### src/rtl/bch_syndrome_calc.sv
// Purpose : serial BCH syndrome calculator over GF(2^M); computes S_1..S_2T of one received frame.
// Latency : one bit per cycle in ACCUM; syndromes valid on the cycle after the final bit is accepted.
// Backpr. : in_ready is low while a result is held; the result stays frozen until s_valid & s_ready.
//
// Ports:
//   clk, rstn          sole clock, asynchronous active-low reset
//   flush              synchronous abort: clears the frame/result, discards a same-cycle bit
//   in_valid/in_ready  bit handshake; in_bit is the coefficient, x^(N-1) first
//   in_last            marks the final bit of a frame (a frame also ends after N bits)
//   s_valid/s_ready    result handshake
//   syndromes          S_j in [j*M-1:(j-1)*M], j = 1..2T
//   err_detect         any S_j non-zero
//   len_err            frame length was not N
module bch_syndrome_calc #(
    parameter int         M         = 4,
    parameter int         T         = 2,
    parameter logic [M:0] PRIM_POLY = 5'b10011
) (
    input  logic             clk,
    input  logic             rstn,
    input  logic             flush,
    input  logic             in_valid,
    output logic             in_ready,
    input  logic             in_bit,
    input  logic             in_last,
    output logic             s_valid,
    input  logic             s_ready,
    output logic [2*T*M-1:0] syndromes,
    output logic             err_detect,
    output logic             len_err
);

    localparam int N  = (1 << M) - 1;
    localparam int CW = $clog2(N);
    localparam int NS = 2 * T;

    localparam logic [CW-1:0] LAST_IDX = CW'(N - 1);

    typedef enum logic {
        ACCUM = 1'b0,
        OUT   = 1'b1
    } state_t;

    // Multiply by alpha^p: p successive shifts, each folding the overflowing
    // x^M term back in through the primitive polynomial. With p constant per
    // instance this collapses into a fixed XOR network.
    function automatic logic [M-1:0] mul_alpha_pow(input logic [M-1:0] x, input int p);
        logic [M-1:0] acc;
        acc = x;
        for (int i = 0; i < p; i++) begin
            acc = {acc[M-2:0], 1'b0} ^ (acc[M-1] ? PRIM_POLY[M-1:0] : {M{1'b0}});
        end
        return acc;
    endfunction

    state_t                 state_q;
    state_t                 state_d;
    logic                   armed_q;
    logic [CW-1:0]          count_q;
    logic [NS-1:0][M-1:0]   synd_q;
    logic [NS-1:0][M-1:0]   synd_nxt;
    logic                   err_q;
    logic                   len_err_q;

    logic accept;
    logic at_last_idx;
    logic frame_end;

    // armed_q keeps in_ready low until the first edge after reset release.
    assign in_ready    = armed_q && (state_q == ACCUM);
    assign s_valid     = (state_q == OUT);
    assign accept      = in_valid && in_ready;
    assign at_last_idx = (count_q == LAST_IDX);
    assign frame_end   = accept && (in_last || at_last_idx);

    assign syndromes  = synd_q;
    assign err_detect = err_q;
    assign len_err    = len_err_q;

    // Horner step per syndrome: S_j <- S_j * alpha^j + r_i.
    for (genvar j = 1; j <= NS; j++) begin : g_synd
        assign synd_nxt[j-1] = mul_alpha_pow(synd_q[j-1], j) ^ {{(M-1){1'b0}}, in_bit};
    end

    always_ff @(posedge clk or negedge rstn) begin
        if (!rstn) begin
            state_q <= ACCUM;
        end else begin
            state_q <= state_d;
        end
    end

    always_comb begin
        state_d = state_q;
        if (flush) begin
            state_d = ACCUM;
        end else begin
            case (state_q)
                ACCUM: if (frame_end) state_d = OUT;
                OUT:   if (s_ready)   state_d = ACCUM;
                default:              state_d = ACCUM;
            endcase
        end
    end

    always_ff @(posedge clk or negedge rstn) begin
        if (!rstn) begin
            armed_q   <= 1'b0;
            count_q   <= '0;
            synd_q    <= '0;
            err_q     <= 1'b0;
            len_err_q <= 1'b0;
        end else begin
            armed_q <= 1'b1;
            if (flush) begin
                count_q   <= '0;
                synd_q    <= '0;
                err_q     <= 1'b0;
                len_err_q <= 1'b0;
            end else if (state_q == OUT) begin
                // Result is frozen until consumed; in_valid is ignored here.
                if (s_ready) begin
                    count_q   <= '0;
                    synd_q    <= '0;
                    err_q     <= 1'b0;
                    len_err_q <= 1'b0;
                end
            end else if (accept) begin
                synd_q  <= synd_nxt;
                count_q <= count_q + CW'(1);
                if (frame_end) begin
                    err_q     <= |synd_nxt;
                    // Only in_last landing exactly on bit N is a correct length.
                    len_err_q <= !(in_last && at_last_idx);
                end
            end
        end
    end

endmodule

### config.mk
export PLATFORM = asap7
export DESIGN_NAME = bch_syndrome_calc
export DESIGN_NICKNAME = d
export VERILOG_FILES = /design/src/rtl/bch_syndrome_calc.sv
export SDC_FILE = /design/constraint.sdc
export NUM_CORES = 1
export LEC_CHECK = 0
export ABC_CLOCK_PERIOD_IN_PS = 430
export CAP_MARGIN = 5
export CORE_MARGIN = 2
export CORE_UTILIZATION = 30
export CORNER = BC
export DETAILED_ROUTE_END_ITERATION = 8
export DONT_BUFFER_PORTS = 1
export PLACE_DENSITY = 0.47
export SYNTH_ARGS = -nofsm -noshare
export SYNTH_HDL_FRONTEND = slang
export SYNTH_SLANG_ARGS = --single-unit
export TNS_END_PERCENT = 20
### constraint.sdc
# times in ps, capacitances in fF
create_clock -name clk -period 430 [get_ports clk]
set_clock_uncertainty 20 [all_clocks]
set_input_delay 0 -clock clk [delete_from_list [all_inputs] [get_ports clk]]
set_output_delay 0 -clock clk [all_outputs]
set_load 2 [all_outputs]
[Yosys cells after proc, flatten, opt, wreduce, memory -nomap -nowiden]
Cells that the tools add are included.
Word-level totals
  bits in registers: 24
  bits in latches: 0
  bits in writable memories: 0
  bits in read-only memories: 0
  input port bits: 7
  output and inout bits: 20
  word-level logic and storage cells: 69
  memories kept: 0
Operators by class
  add/subtract/negate cells: 1
  $mul: 0
  divide/modulo/power cells: 0
  $lt $le $gt $ge: 0
  equal/unequal tests: 2
  shift operators: 0
  multiplexer cells: 31
  bitwise gates (word level): 15
  reduce and logical (&&, ||, !) cells: 11
Operators by type and width (count)
  2-to-1 mux 16 bit: 4
  bitwise XOR 4 x 2 -> 4 bit: 10
  2-to-1 mux 2 bit: 10
  2-to-1 mux 4 bit: 4
  OR reduction 16 bit: 1
  bitwise XOR 4 x 1 -> 4 bit: 4
  2-to-1 mux 1 bit: 12
  nonzero test 3 bit: 2
  adder 4 x 1 -> 4 bit, second input constant: 1
  == test 4 bit, second input constant: 1
  logical AND 1 bit: 4
  inequality test 3 bit, second input constant: 1
  AND reduction 3 bit: 1
  case mux 1 bit (2 select lines): 1
  AND reduction 2 bit: 1
  logical NOT 1 bit: 1
  logical OR 1 bit: 1
  NOT 1 bit: 1

[Logic depth before layout (Yosys ltp)]
Gate-level depths: netlist of the first run.
  word-level depth: 14
  gate-level depth with buffers: 6
  depth with buffers taken out: 5

[Worst setup path after synthesis of the first run]
No wires, ideal clock.
  kind: reg-to-reg
  start point: register state_q, in the netlist s_valid
  end point: register synd_q (netlist bit syndromes[12])
  library setup time: 15.2 ps
  arrival: 154.3 ps
  data required time: 394.8 ps
  slack: 240.5 ps
  cell stages (with the launch flop): 7
  buffers on the path: 1
  clock period less this slack: 189.5 ps
  cell sequence: DFFASRHQNx1 INVx4 OR3x2 OR2x2 BUFx6f OA211x2 AOI21x1
On the way
  word-level cells in the longest chain between the ends: 5
  elaborated cells on any way between the ends: 8
  those cells by class: 1 x eq/ne; 2 x mux; 1 x bitwise; 4 x reduce/logical
Ends and longest elaborated chain
  start, declared: line 56  | state_t state_q;
  start signal, assigned: line 89  | state_q <= state_d;
  NOT 1 bit
  logical AND 1 bit: line 70  | assign in_ready = armed_q && (state_q == ACCUM);
  logical AND 1 bit: line 72  | assign accept = in_valid && in_ready;
  nonzero test 3 bit (no source line)
  AND reduction 2 bit (no source line)
  end signal, assigned: line 129  | synd_q <= synd_nxt;
  end, declared: line 60  | logic [NS-1:0][M-1:0] synd_q;
Parallel ways exist; a longest one is shown, timed or not.
A chain may end at the register's enable or synchronous reset.

[Final worst setup path of the first run]
  start point: register state_q, in the netlist s_valid
  end point: register err_q, in the netlist err_detect
On the way
  word-level cells in the longest chain between the ends: 6
  elaborated cells on any way between the ends: 10
  those cells by class: 1 x eq/ne; 2 x mux; 1 x bitwise; 6 x reduce/logical
Ends and longest elaborated chain
  NOT 1 bit
  logical AND 1 bit: line 70
  logical AND 1 bit: line 72
  logical AND 1 bit: line 74  | assign frame_end = accept && (in_last || at_last_idx);
  nonzero test 3 bit (no source line)
  AND reduction 3 bit (no source line)
  end signal, assigned: line 132  | err_q <= |synd_nxt;
  end, declared: line 62  | logic err_q;
Parallel ways exist; a longest one is shown, timed or not.

==> reports/results.tsv, run 1 <==
metric	value	unit
Fmax achieved	4450	MHz
later-pin clock latency in the skew report	37	ps
Area after DPL	22.1	um2
core area	63.4	um2
status	completed	
Cells after Synth	137	
Hold Path Stages	6	
Synth top area share	45.6	%
setup TNS	0	ps
WL per Instance	1.76	um
list of most frequent post-synthesis cells	24 x DFFASRHQNx1, 23 x INVx1, 14 x AO21x1, 9 x AND3x1, 7 x AO22x1	
register area share after synthesis	45.6	%
Worst VDD drop	1.37	mV
Synth Area per Inst	0.146	um2
Worst-Margin Slew	104	ps
Cell Pwr Density	6320	mW/mm2
all-layer global routing usage	3.71	%
first-pass GRT wire length	715	um
Resize count post-CTS	0	
Synth Flop Type	DFFASRHQNx1	
hpwl dp	318	um
Final Cell Area	25.3	um2
FF-to-FF path depth	6	
Netlist cell types	31	
Final setup viols	0	
Crit. End Element	register	
Antenna diodes	0	
Yosys reg bits	24	
routed vias/inst	5.71	
Final Critical Period	225	ps
Hold Path Sink	syndromes[8]	
critical path type	reg2reg	
Reg2Reg Capture Point	err_detect	
most common cell in the netlist	DFFASRHQNx1	
port bufs	0	
hold wc startpoint	in_bit	
final wirelength	450	um
Sink Count	24	
width of the die	12.2	um
Lkg Pwr	11.7	nW
# DRC	0	
critical path arrival	232	ps
CTS buffer count	3	
CTS tree	done	
Die Ht	12.2	um
Synth area leader	DFFASRHQNx1	
share of cells above drive strength 1	35.0	%
Post-synth ARST share	100	%
routability cong.	0.552	
setup bufs post-CTS	0	
Worst-path clk slew	32	ps
Startpoint Class	register	
Starting Density	31.5	%
DRT iter0 DRCs	44	
Area Growth Syn to Fin	26.7	%
leading post-synthesis cells by cell area	DFFASRHQNx1 46%, AO21x1 6.1%, INVx1 5.0%, XNOR2x2 4.8%, XOR2x2 4.8%	
WP data required	437	ps
fin nets	205	
RSZ-0062 raised after global routing	false	
Warnings, synthesis	1	
Slew Limit Fails	0	
vias in the first global route	1386	
aggregate global routing overflow	0	
clk root buf	BUFx2	
synthesized area	20.0	um2
maxcap violations	0	
row cnt	29	
worst min path class	in2reg	
H-tree depth	1	
Worst slew margin	67.5	%
vias after detailed routing	1457	
Total Die Area	148	um2
Fin. Hold Viols	0	
clock tree buffer depth	2	
drt first pass iters	2	
maximum fanout along the worst path	21	
IO Count	27	
Tcrit/Tclk final	52.3	%
Routed Antenna Nets	0	
layout filler cell count	334	
reg2reg setup slack	205	ps
Reg-to-Reg Start	s_valid	
pin count of the biggest net entering global routing	25	
[critical path, cell delays in order (launching register included)]
cell,delay (ps)
DFFASRHQNx1,59
INVx4,10
OR3x2,30
NOR2x1,47
NAND2x1,13
OAI22x1,12
BUFx2,15
[cell type report]
cell class                      instances  area, um2  share of cell area, %
Tie cell                               25       1.09                   4.32
Tap cell                               58       1.69                   6.69
Multi-Input combinational cell         82       9.16                   36.2
Sequential cell                        24       9.10                   36.0
Clock buffer                            4      0.394                   1.56
Timing Repair Buffer                   38       2.77                   11.0
Inverter                               24       1.09                   4.32
[through the flow]
| step | std cells | power, mW | hold WS, ps | worst slack (ps) | util, % |
|---|---|---|---|---|---|
| 6_report | 255 | 0.160 | 4.89 | 205 | 39.9 |
| 2_1_floorplan | 161 | 0.102 | -36.9 | 241 | - |
| 5_1_grt | 255 | 0.167 | 4.18 | 199 | 39.9 |
| 3_5_place_dp | 213 | 0.105 | -36.0 | 213 | 34.9 |
| 4_1_cts | 255 | 0.161 | 4.10 | 208 | 39.9 |
| 3_3_place_gp | 213 | 0.104 | -35.9 | 216 | 34.9 |
[state kept, by name (all words and copies together), names as in the netlist]
signal / flops
armed_q: 1
count_q: 4
err_detect: 1
len_err: 1
s_valid: 1
syndromes: 16
[routing by layer]
layer | up-vias | track usage (%) | wire length, um
M6 | 0 | 0 | 0
M3 | 64 | 7.70 | 222
M1 | 550 | - | -
M5 | 0 | 0.795 | 11
M7 | - | 0 | 0
M4 | 16 | 1.63 | 35
M2 | 827 | 7.81 | 181
[layout by cell type, fill, tap and decap left out]
cell type,netlist,routed
BUFx2,1,41
TIEHIx1,1,25
DFFASRHQNx1,24,24
INVx1,23,23
AO21x1,14,14
AND3x1,9,9
AO22x1,7,7
XOR2x2,6,6
XNOR2x2,6,6
NOR2x1,5,5
OA21x2,4,4
OAI22x1,4,4
OR4x1,3,3
NAND2x1,3,3
AND4x1,3,3
OR3x1,3,3
AND2x2,2,2
OAI21x1,2,2
OA211x2,2,2
INVx4,1,1
OR3x2,1,1
AO21x2,1,1
OR2x2,1,1
OR2x4,1,1
OR4x2,1,1
AOI22x1,1,1
AOI21x1,1,1
OR3x4,1,1
XNOR2x1,1,1
BUFx8,0,1
[worst max path at each step]
stage | start | end | depth (start not counted)
after floorplan | s_valid | syndromes[12] | 6
after global placement | s_valid | syndromes[13] | 5
after detailed placement | s_valid | syndromes[13] | 5
after CTS | s_valid | syndromes[13] | 5
after global routing | s_valid | err_detect | 6
final | s_valid | err_detect | 6
[timing repair]
action / CTS / global route
hold endpoints to repair: 47 / 0
setup endpoints to repair: 0 / 0
hold buffers: 38 / 0
[cells by family after synthesis]
logic type / synth area share, %
AOI/OAI and AO/OA: 19.9
and+or+nand+nor: 15.5
buffers and inverters: 8.33
DFF: 45.6
xor gates and xnor gates: 10.5
other: 0.219
[power breakdown]
part	switching, mW	internal, mW
Clock	0.0272	0.0201
Combinational	0.0229	0.0243
Sequential	0.00757	0.0578
Note: power is estimated with default switching activity, not from simulation.
==> run 2: changes to the inputs <==
--- a/config.mk
+++ b/config.mk
@@ -5,14 +5,14 @@
 export SDC_FILE = /design/constraint.sdc
 export NUM_CORES = 1
 export LEC_CHECK = 0
-export ABC_CLOCK_PERIOD_IN_PS = 430
+export ABC_CLOCK_PERIOD_IN_PS = 188
 export CAP_MARGIN = 5
 export CORE_MARGIN = 2
 export CORE_UTILIZATION = 30
 export CORNER = BC
 export DETAILED_ROUTE_END_ITERATION = 8
 export DONT_BUFFER_PORTS = 1
-export PLACE_DENSITY = 0.47
+export PLACE_DENSITY = 0.49
 export SYNTH_ARGS = -nofsm -noshare
 export SYNTH_HDL_FRONTEND = slang
 export SYNTH_SLANG_ARGS = --single-unit
==> constraint.sdc (replaced) <==
# times in ps, capacitances in fF
create_clock -name clk -period 188 [get_ports clk]
set_clock_uncertainty 20 [all_clocks]
set_input_delay 0 -clock clk [delete_from_list [all_inputs] [get_ports clk]]
set_output_delay 0 -clock clk [all_outputs]
set_load 2 [all_outputs]
==> run 2 against run 1 <==
Effect of this change:
- the run now ends with negative setup slack unresolved
- via count up 3.4%
- combinational power rose to 2.6 times the previous value
- critical path depth down 1
- wire length up 2.9%
- clock power up 86%
- sequential power up 120%
- power up 120%
- worst hold slack worse by 3.8 ps
- highest routed layer unchanged
==> reports/results.tsv, run 2 (synthesized netlist as in run 1, its figures left out) <==
metric	value	unit
status	finished, violations left	
failing checks	negative setup slack	
CP top delay family	simple AND/OR/NAND/NOR gates	
maximum fanout along the worst path	5	
width of the die	12.2	um
critical path arrival	196	ps
M3 WL	218	um
Fin. Hold Viols	0	
layout filler cell count	342	
Cell Pwr Density	13500	mW/mm2
Worst-Margin Slew	77.4	ps
fin nets	216	
Hold Path Stages	5	
vias after detailed routing	1507	
port bufs	0	
WL per Instance	1.74	um
Antenna diodes	0	
FF-to-FF path depth	5	
Crit. path cell count	5	
aggregate global routing overflow	0	
drt first pass iters	2	
CTS tree	done	
post-route setup slack	-4.10	ps
critical path type	reg2reg	
Crit. End Element	register	
wl on M2	181	um
all-layer global routing usage	3.85	%
critical-path cell list	INVx4, OR3x2, OR3x4, XNOR2x1, NOR2x1	
clock tree buffer depth	2	
Design Power	358	uW
WP data required	192	ps
Worst-path clk slew	32	ps
most common cell after layout, fill and taps aside	BUFx2	
Die Ht	12.2	um
DRT iter0 DRCs	35	
Startpoint Class	register	
M4 WL	52	um
Routed Antenna Nets	0	
worst min path class	in2reg	
slowest cell on the critical path	DFFASRHQNx1	
crit-path max cell delay	59	ps
Sink Count	24	
Tcrit/Tclk final	102	%
CTS buffer count	3	
max FFs per register	16	
RSZ-0062 raised after global routing	true	
IO Count	27	
H-tree depth	1	
final wirelength	463	um
hpwl dp	331	um
row cnt	29	
routability cong.	0.519	
later-pin clock latency in the skew report	37	ps
Slew Limit Fails	0	
Starting Density	31.5	%
Worst slew margin	75.8	%
Crit path buffers/inverters	1	
clk root buf	BUFx2	
pin count of the biggest net entering global routing	25	
routed vias/inst	5.67	
commonest cells after routing, fill and taps aside	34 x BUFx2, 25 x TIEHIx1, 24 x DFFASRHQNx1	
Lkg Pwr	13.6	nW
Worst VDD drop	3.29	mV
core area	63.4	um2
vias in the first global route	1472	
share of cells above drive strength 1	42.8	%
Fmax achieved	5210	MHz
reg2reg setup slack	-4	ps
Final Critical Period	192	ps
Placement Setup Slack	1.44	ps
Final setup viols	12	
Total Die Area	148	um2
# DRC	0	
Area Growth Syn to Fin	33.0	%
maxcap violations	0	
first-pass GRT wire length	750	um
-- run 2: path summary, 6_finish.rpt --
kind / from / endpoint
max in group asynchronous: rstn / syndromes[2]
min in group asynchronous: rstn / syndromes[8]
setup / recovery: s_valid / count_q[2]
hold reg to reg: len_err / len_err
setup reg to reg: s_valid / count_q[2]
hold / removal: in_bit / syndromes[4]
-- run 2: tightest hold or removal path: stages --
cell and delay [ps]:
BUFx2 10, BUFx2 16, BUFx2 19, XOR2x2 20
OAI22x1 7
-- run 2: stage by stage --
stage	cell area [um2]	cells	hold slack (ps)	setup TNS, ps	utilization [%]
4_1_cts	26.5	266	0.953	-10.6	41.7
3_5_place_dp	23.6	229	-36.1	0	37.3
6_report	26.6	266	1.13	-17.2	41.9
5_1_grt	26.6	266	0.388	-98.3	41.9
2_1_floorplan	21.0	161	-36.9	-0.802	-
3_3_place_gp	23.6	229	-36.1	0	37.3
-- run 2: timing repair --
| item | CTS | global route |
|---|---|---|
| setup buffers | 1 | 0 |
| endpoints found under the setup margin | 12 | 21 |
| hold buffers | 31 | 0 |
| resized for setup | 4 | 6 |
| endpoints found under the hold margin | 47 | 0 |
| cloned | 1 | 0 |
| pin swaps | 2 | 1 |
-- run 2: routing by layer --
layer,vias up,part of all wire (%),GRT usage (%)
M1,572,-,-
M6,0,0,0
M2,850,39,8.30
M3,74,47,7.41
M4,11,11,2.19
M5,0,2.4,0.904
M7,-,0,0
-- run 2: report_power, final --
part | switching (mW) | total [mW] | internal [mW]
combinational | 0.0591 | 0.124 | 0.0652
sequential | 0.0132 | 0.145 | 0.132
clock | 0.0626 | 0.0878 | 0.0251
-- run 2: layout make-up --
type	count	area [um2]	share of cell area [%]
Timing Repair Buffer	49	3.95	14.9
Multi-Input combinational cell	82	9.33	35.1
Tie cell	25	1.09	4.12
Clock inverter	1	0.0729	0.275
Inverter	24	1.09	4.12
Clock buffer	3	0.219	0.824
Sequential cell	24	9.10	34.3
Tap cell	58	1.69	6.37
==> run 3: changes to the inputs <==
--- a/config.mk
+++ b/config.mk
@@ -8,11 +8,12 @@
 export ABC_CLOCK_PERIOD_IN_PS = 188
 export CAP_MARGIN = 5
 export CORE_MARGIN = 2
-export CORE_UTILIZATION = 30
+export CORE_UTILIZATION = 50
 export CORNER = BC
 export DETAILED_ROUTE_END_ITERATION = 8
 export DONT_BUFFER_PORTS = 1
-export PLACE_DENSITY = 0.49
+export GPL_TIMING_DRIVEN = 1
+export PLACE_DENSITY = 0.71
 export SYNTH_ARGS = -nofsm -noshare
 export SYNTH_HDL_FRONTEND = slang
 export SYNTH_SLANG_ARGS = --single-unit
==> run 3 against run 2 <==
Effect of this change:
- clock-buffer cell count unchanged
- largest cell class unchanged
- via count decreased by 0.53%
- global-route usage increased by 0.77 points
- the run ends with negative hold slack unresolved
- wire length decreased by 11%
- worst hold slack got worse by 2.2 ps
- largest power group unchanged
- highest routed layer unchanged
- first-iteration DRC count decreased by 89%
==> reports/results.tsv, run 3 (synthesized netlist as in run 1, its figures left out) <==
metric	value	unit
status	finished, violations left	
failing checks	negative hold slack	
maximum fanout along the worst path	6	
Design Power	339	uW
all-layer global routing usage	4.62	%
max FFs per register	16	
Worst-Margin Slew	76.6	ps
critical path type	reg2reg	
wl on M2	138	um
reg2reg setup slack	1	ps
Starting Density	53.6	%
drt first pass iters	2	
first-pass GRT wire length	657	um
Total Die Area	106	um2
routed vias/inst	6.07	
commonest cells after routing, fill and taps aside	33 x BUFx2, 25 x TIEHIx1, 24 x DFFASRHQNx1	
share of cells above drive strength 1	37.4	%
port bufs	0	
Max Used Layer	M5	
Slew Limit Fails	0	
Placement Setup Slack	4.23	ps
Die Ht	10.3	um
aggregate global routing overflow	0	
routability cong.	0.519	
# DRC	0	
M3 WL	203	um
final wirelength	412	um
hold slack final	-1.03	ps
setup TNS	0	ps
IO Count	27	
FF-to-FF path depth	5	
placed insts	212	
M4 WL	57	um
Fin. Hold Viols	5	
setup bufs post-CTS	0	
crit path launch	s_valid	
Final Critical Period	187	ps
Lkg Pwr	13.0	nW
core area	37.2	um2
vias after detailed routing	1499	
most common cell after layout, fill and taps aside	BUFx2	
WL per Instance	1.67	um
row cnt	22	
Sink Count	24	
RSZ-0062 raised after global routing	true	
pin count of the biggest net entering global routing	25	
fin cells	247	
critical path arrival	191	ps
width of the die	10.3	um
Fmax achieved	5360	MHz
vias in the first global route	1400	
CTS buffer count	3	
Worst-path clk slew	28	ps
clock tree buffer depth	2	
Worst VDD drop	4.07	mV
Cell Pwr Density	13200	mW/mm2
worst min path class	in2async	
hpwl dp	297	um
Antenna diodes	0	
Routed Antenna Nets	0	
post-route setup slack	1.35	ps
Reg2Reg Capture Point	syndromes[12]	
flip-flop and latch area	9.10	um2
Crit. End Element	register	
H-tree depth	1	
fin nets	212	
maxcap violations	0	
Final Core Density	69.0	%
Tcrit/Tclk final	99.3	%
Final setup viols	0	
CP Capture Point	syndromes[12]	
layout filler cell count	198	
multi-input logic area	9.21	um2
DRT iter0 DRCs	4	
Worst slew margin	76.1	%
Startpoint Class	register	
Reg-to-Reg Start	s_valid	
clk root buf	BUFx2	
WP data required	193	ps
CTS tree	done	
later-pin clock latency in the skew report	35	ps
Area Growth Syn to Fin	28.6	%
[run 3: cell types whose count changed in the layout (fill, tap and decap cells not counted)]
| cell | change |
|---|---|
| BUFx6f | +1 |
| BUFx3 | -4 |
| BUFx2 | -1 |
| AO22x1 | +7 |
| INVx3 | -1 |
| AO21x2 | -1 |
| AO21x1 | +1 |
| AO22x2 | -7 |
[run 3: cell type report]
| cell class | instances | area share (%) |
|---|---|---|
| Multi-Input combinational cell | 82 | 35.9 |
| Sequential cell | 24 | 35.4 |
| Timing Repair Buffer | 45 | 14.3 |
| Tap cell | 44 | 5.00 |
| Inverter | 24 | 4.26 |
| Tie cell | 25 | 4.26 |
| Clock buffer | 3 | 0.852 |
[run 3: critical path, stage by stage, from the launching register on]
cell         delay [ps]
DFFASRHQNx1          54
INVx4                 7
OR3x2                32
OR2x2                27
OA211x2              25
AOI21x1               9
[run 3: worst min-delay path by stage]
stage,to,from,cells after the start
6_report,syndromes[13],rstn,5
4_1_cts,syndromes[15],rstn,5
3_5_place_dp,count_q[0],rstn,0
3_3_place_gp,count_q[0],rstn,0
2_1_floorplan,armed_q,rstn,0
5_1_grt,syndromes[1],rstn,5
[run 3: report_power, final]
| part | total (mW) | internal [mW] | switching, mW |
|---|---|---|---|
| clock network | 0.0760 | 0.0220 | 0.0541 |
| logic | 0.114 | 0.0606 | 0.0534 |
| registers | 0.149 | 0.132 | 0.0165 |
| total | 0.339 | 0.215 | 0.124 |
[run 3: routing by layer]
| metal | global-route usage [%] | up-vias |
|---|---|---|
| M1 | - | 563 |
| M2 | 9.72 | 810 |
| M3 | 9.41 | 111 |
| M4 | 1.82 | 15 |
| M5 | 1.37 | 0 |
| M6 | 0 | 0 |
| M7 | 0 | - |
[run 3: what timing repair did]
action / CTS / global route
hold endpoints to repair: 47 / 0
resized for setup: 0 / 4
setup endpoints to repair: 0 / 8
hold buffers: 30 / 0
[run 3: stage by stage]
stage / hold slack (ps) / instance area, um2
after floorplan: -36.9 / 21.0
after global placement: -36.1 / 23.0
after detailed placement: -36.1 / 23.0
after CTS: 0.339 / 25.4
after global routing: 0.802 / 25.7
final: -1.03 / 25.7
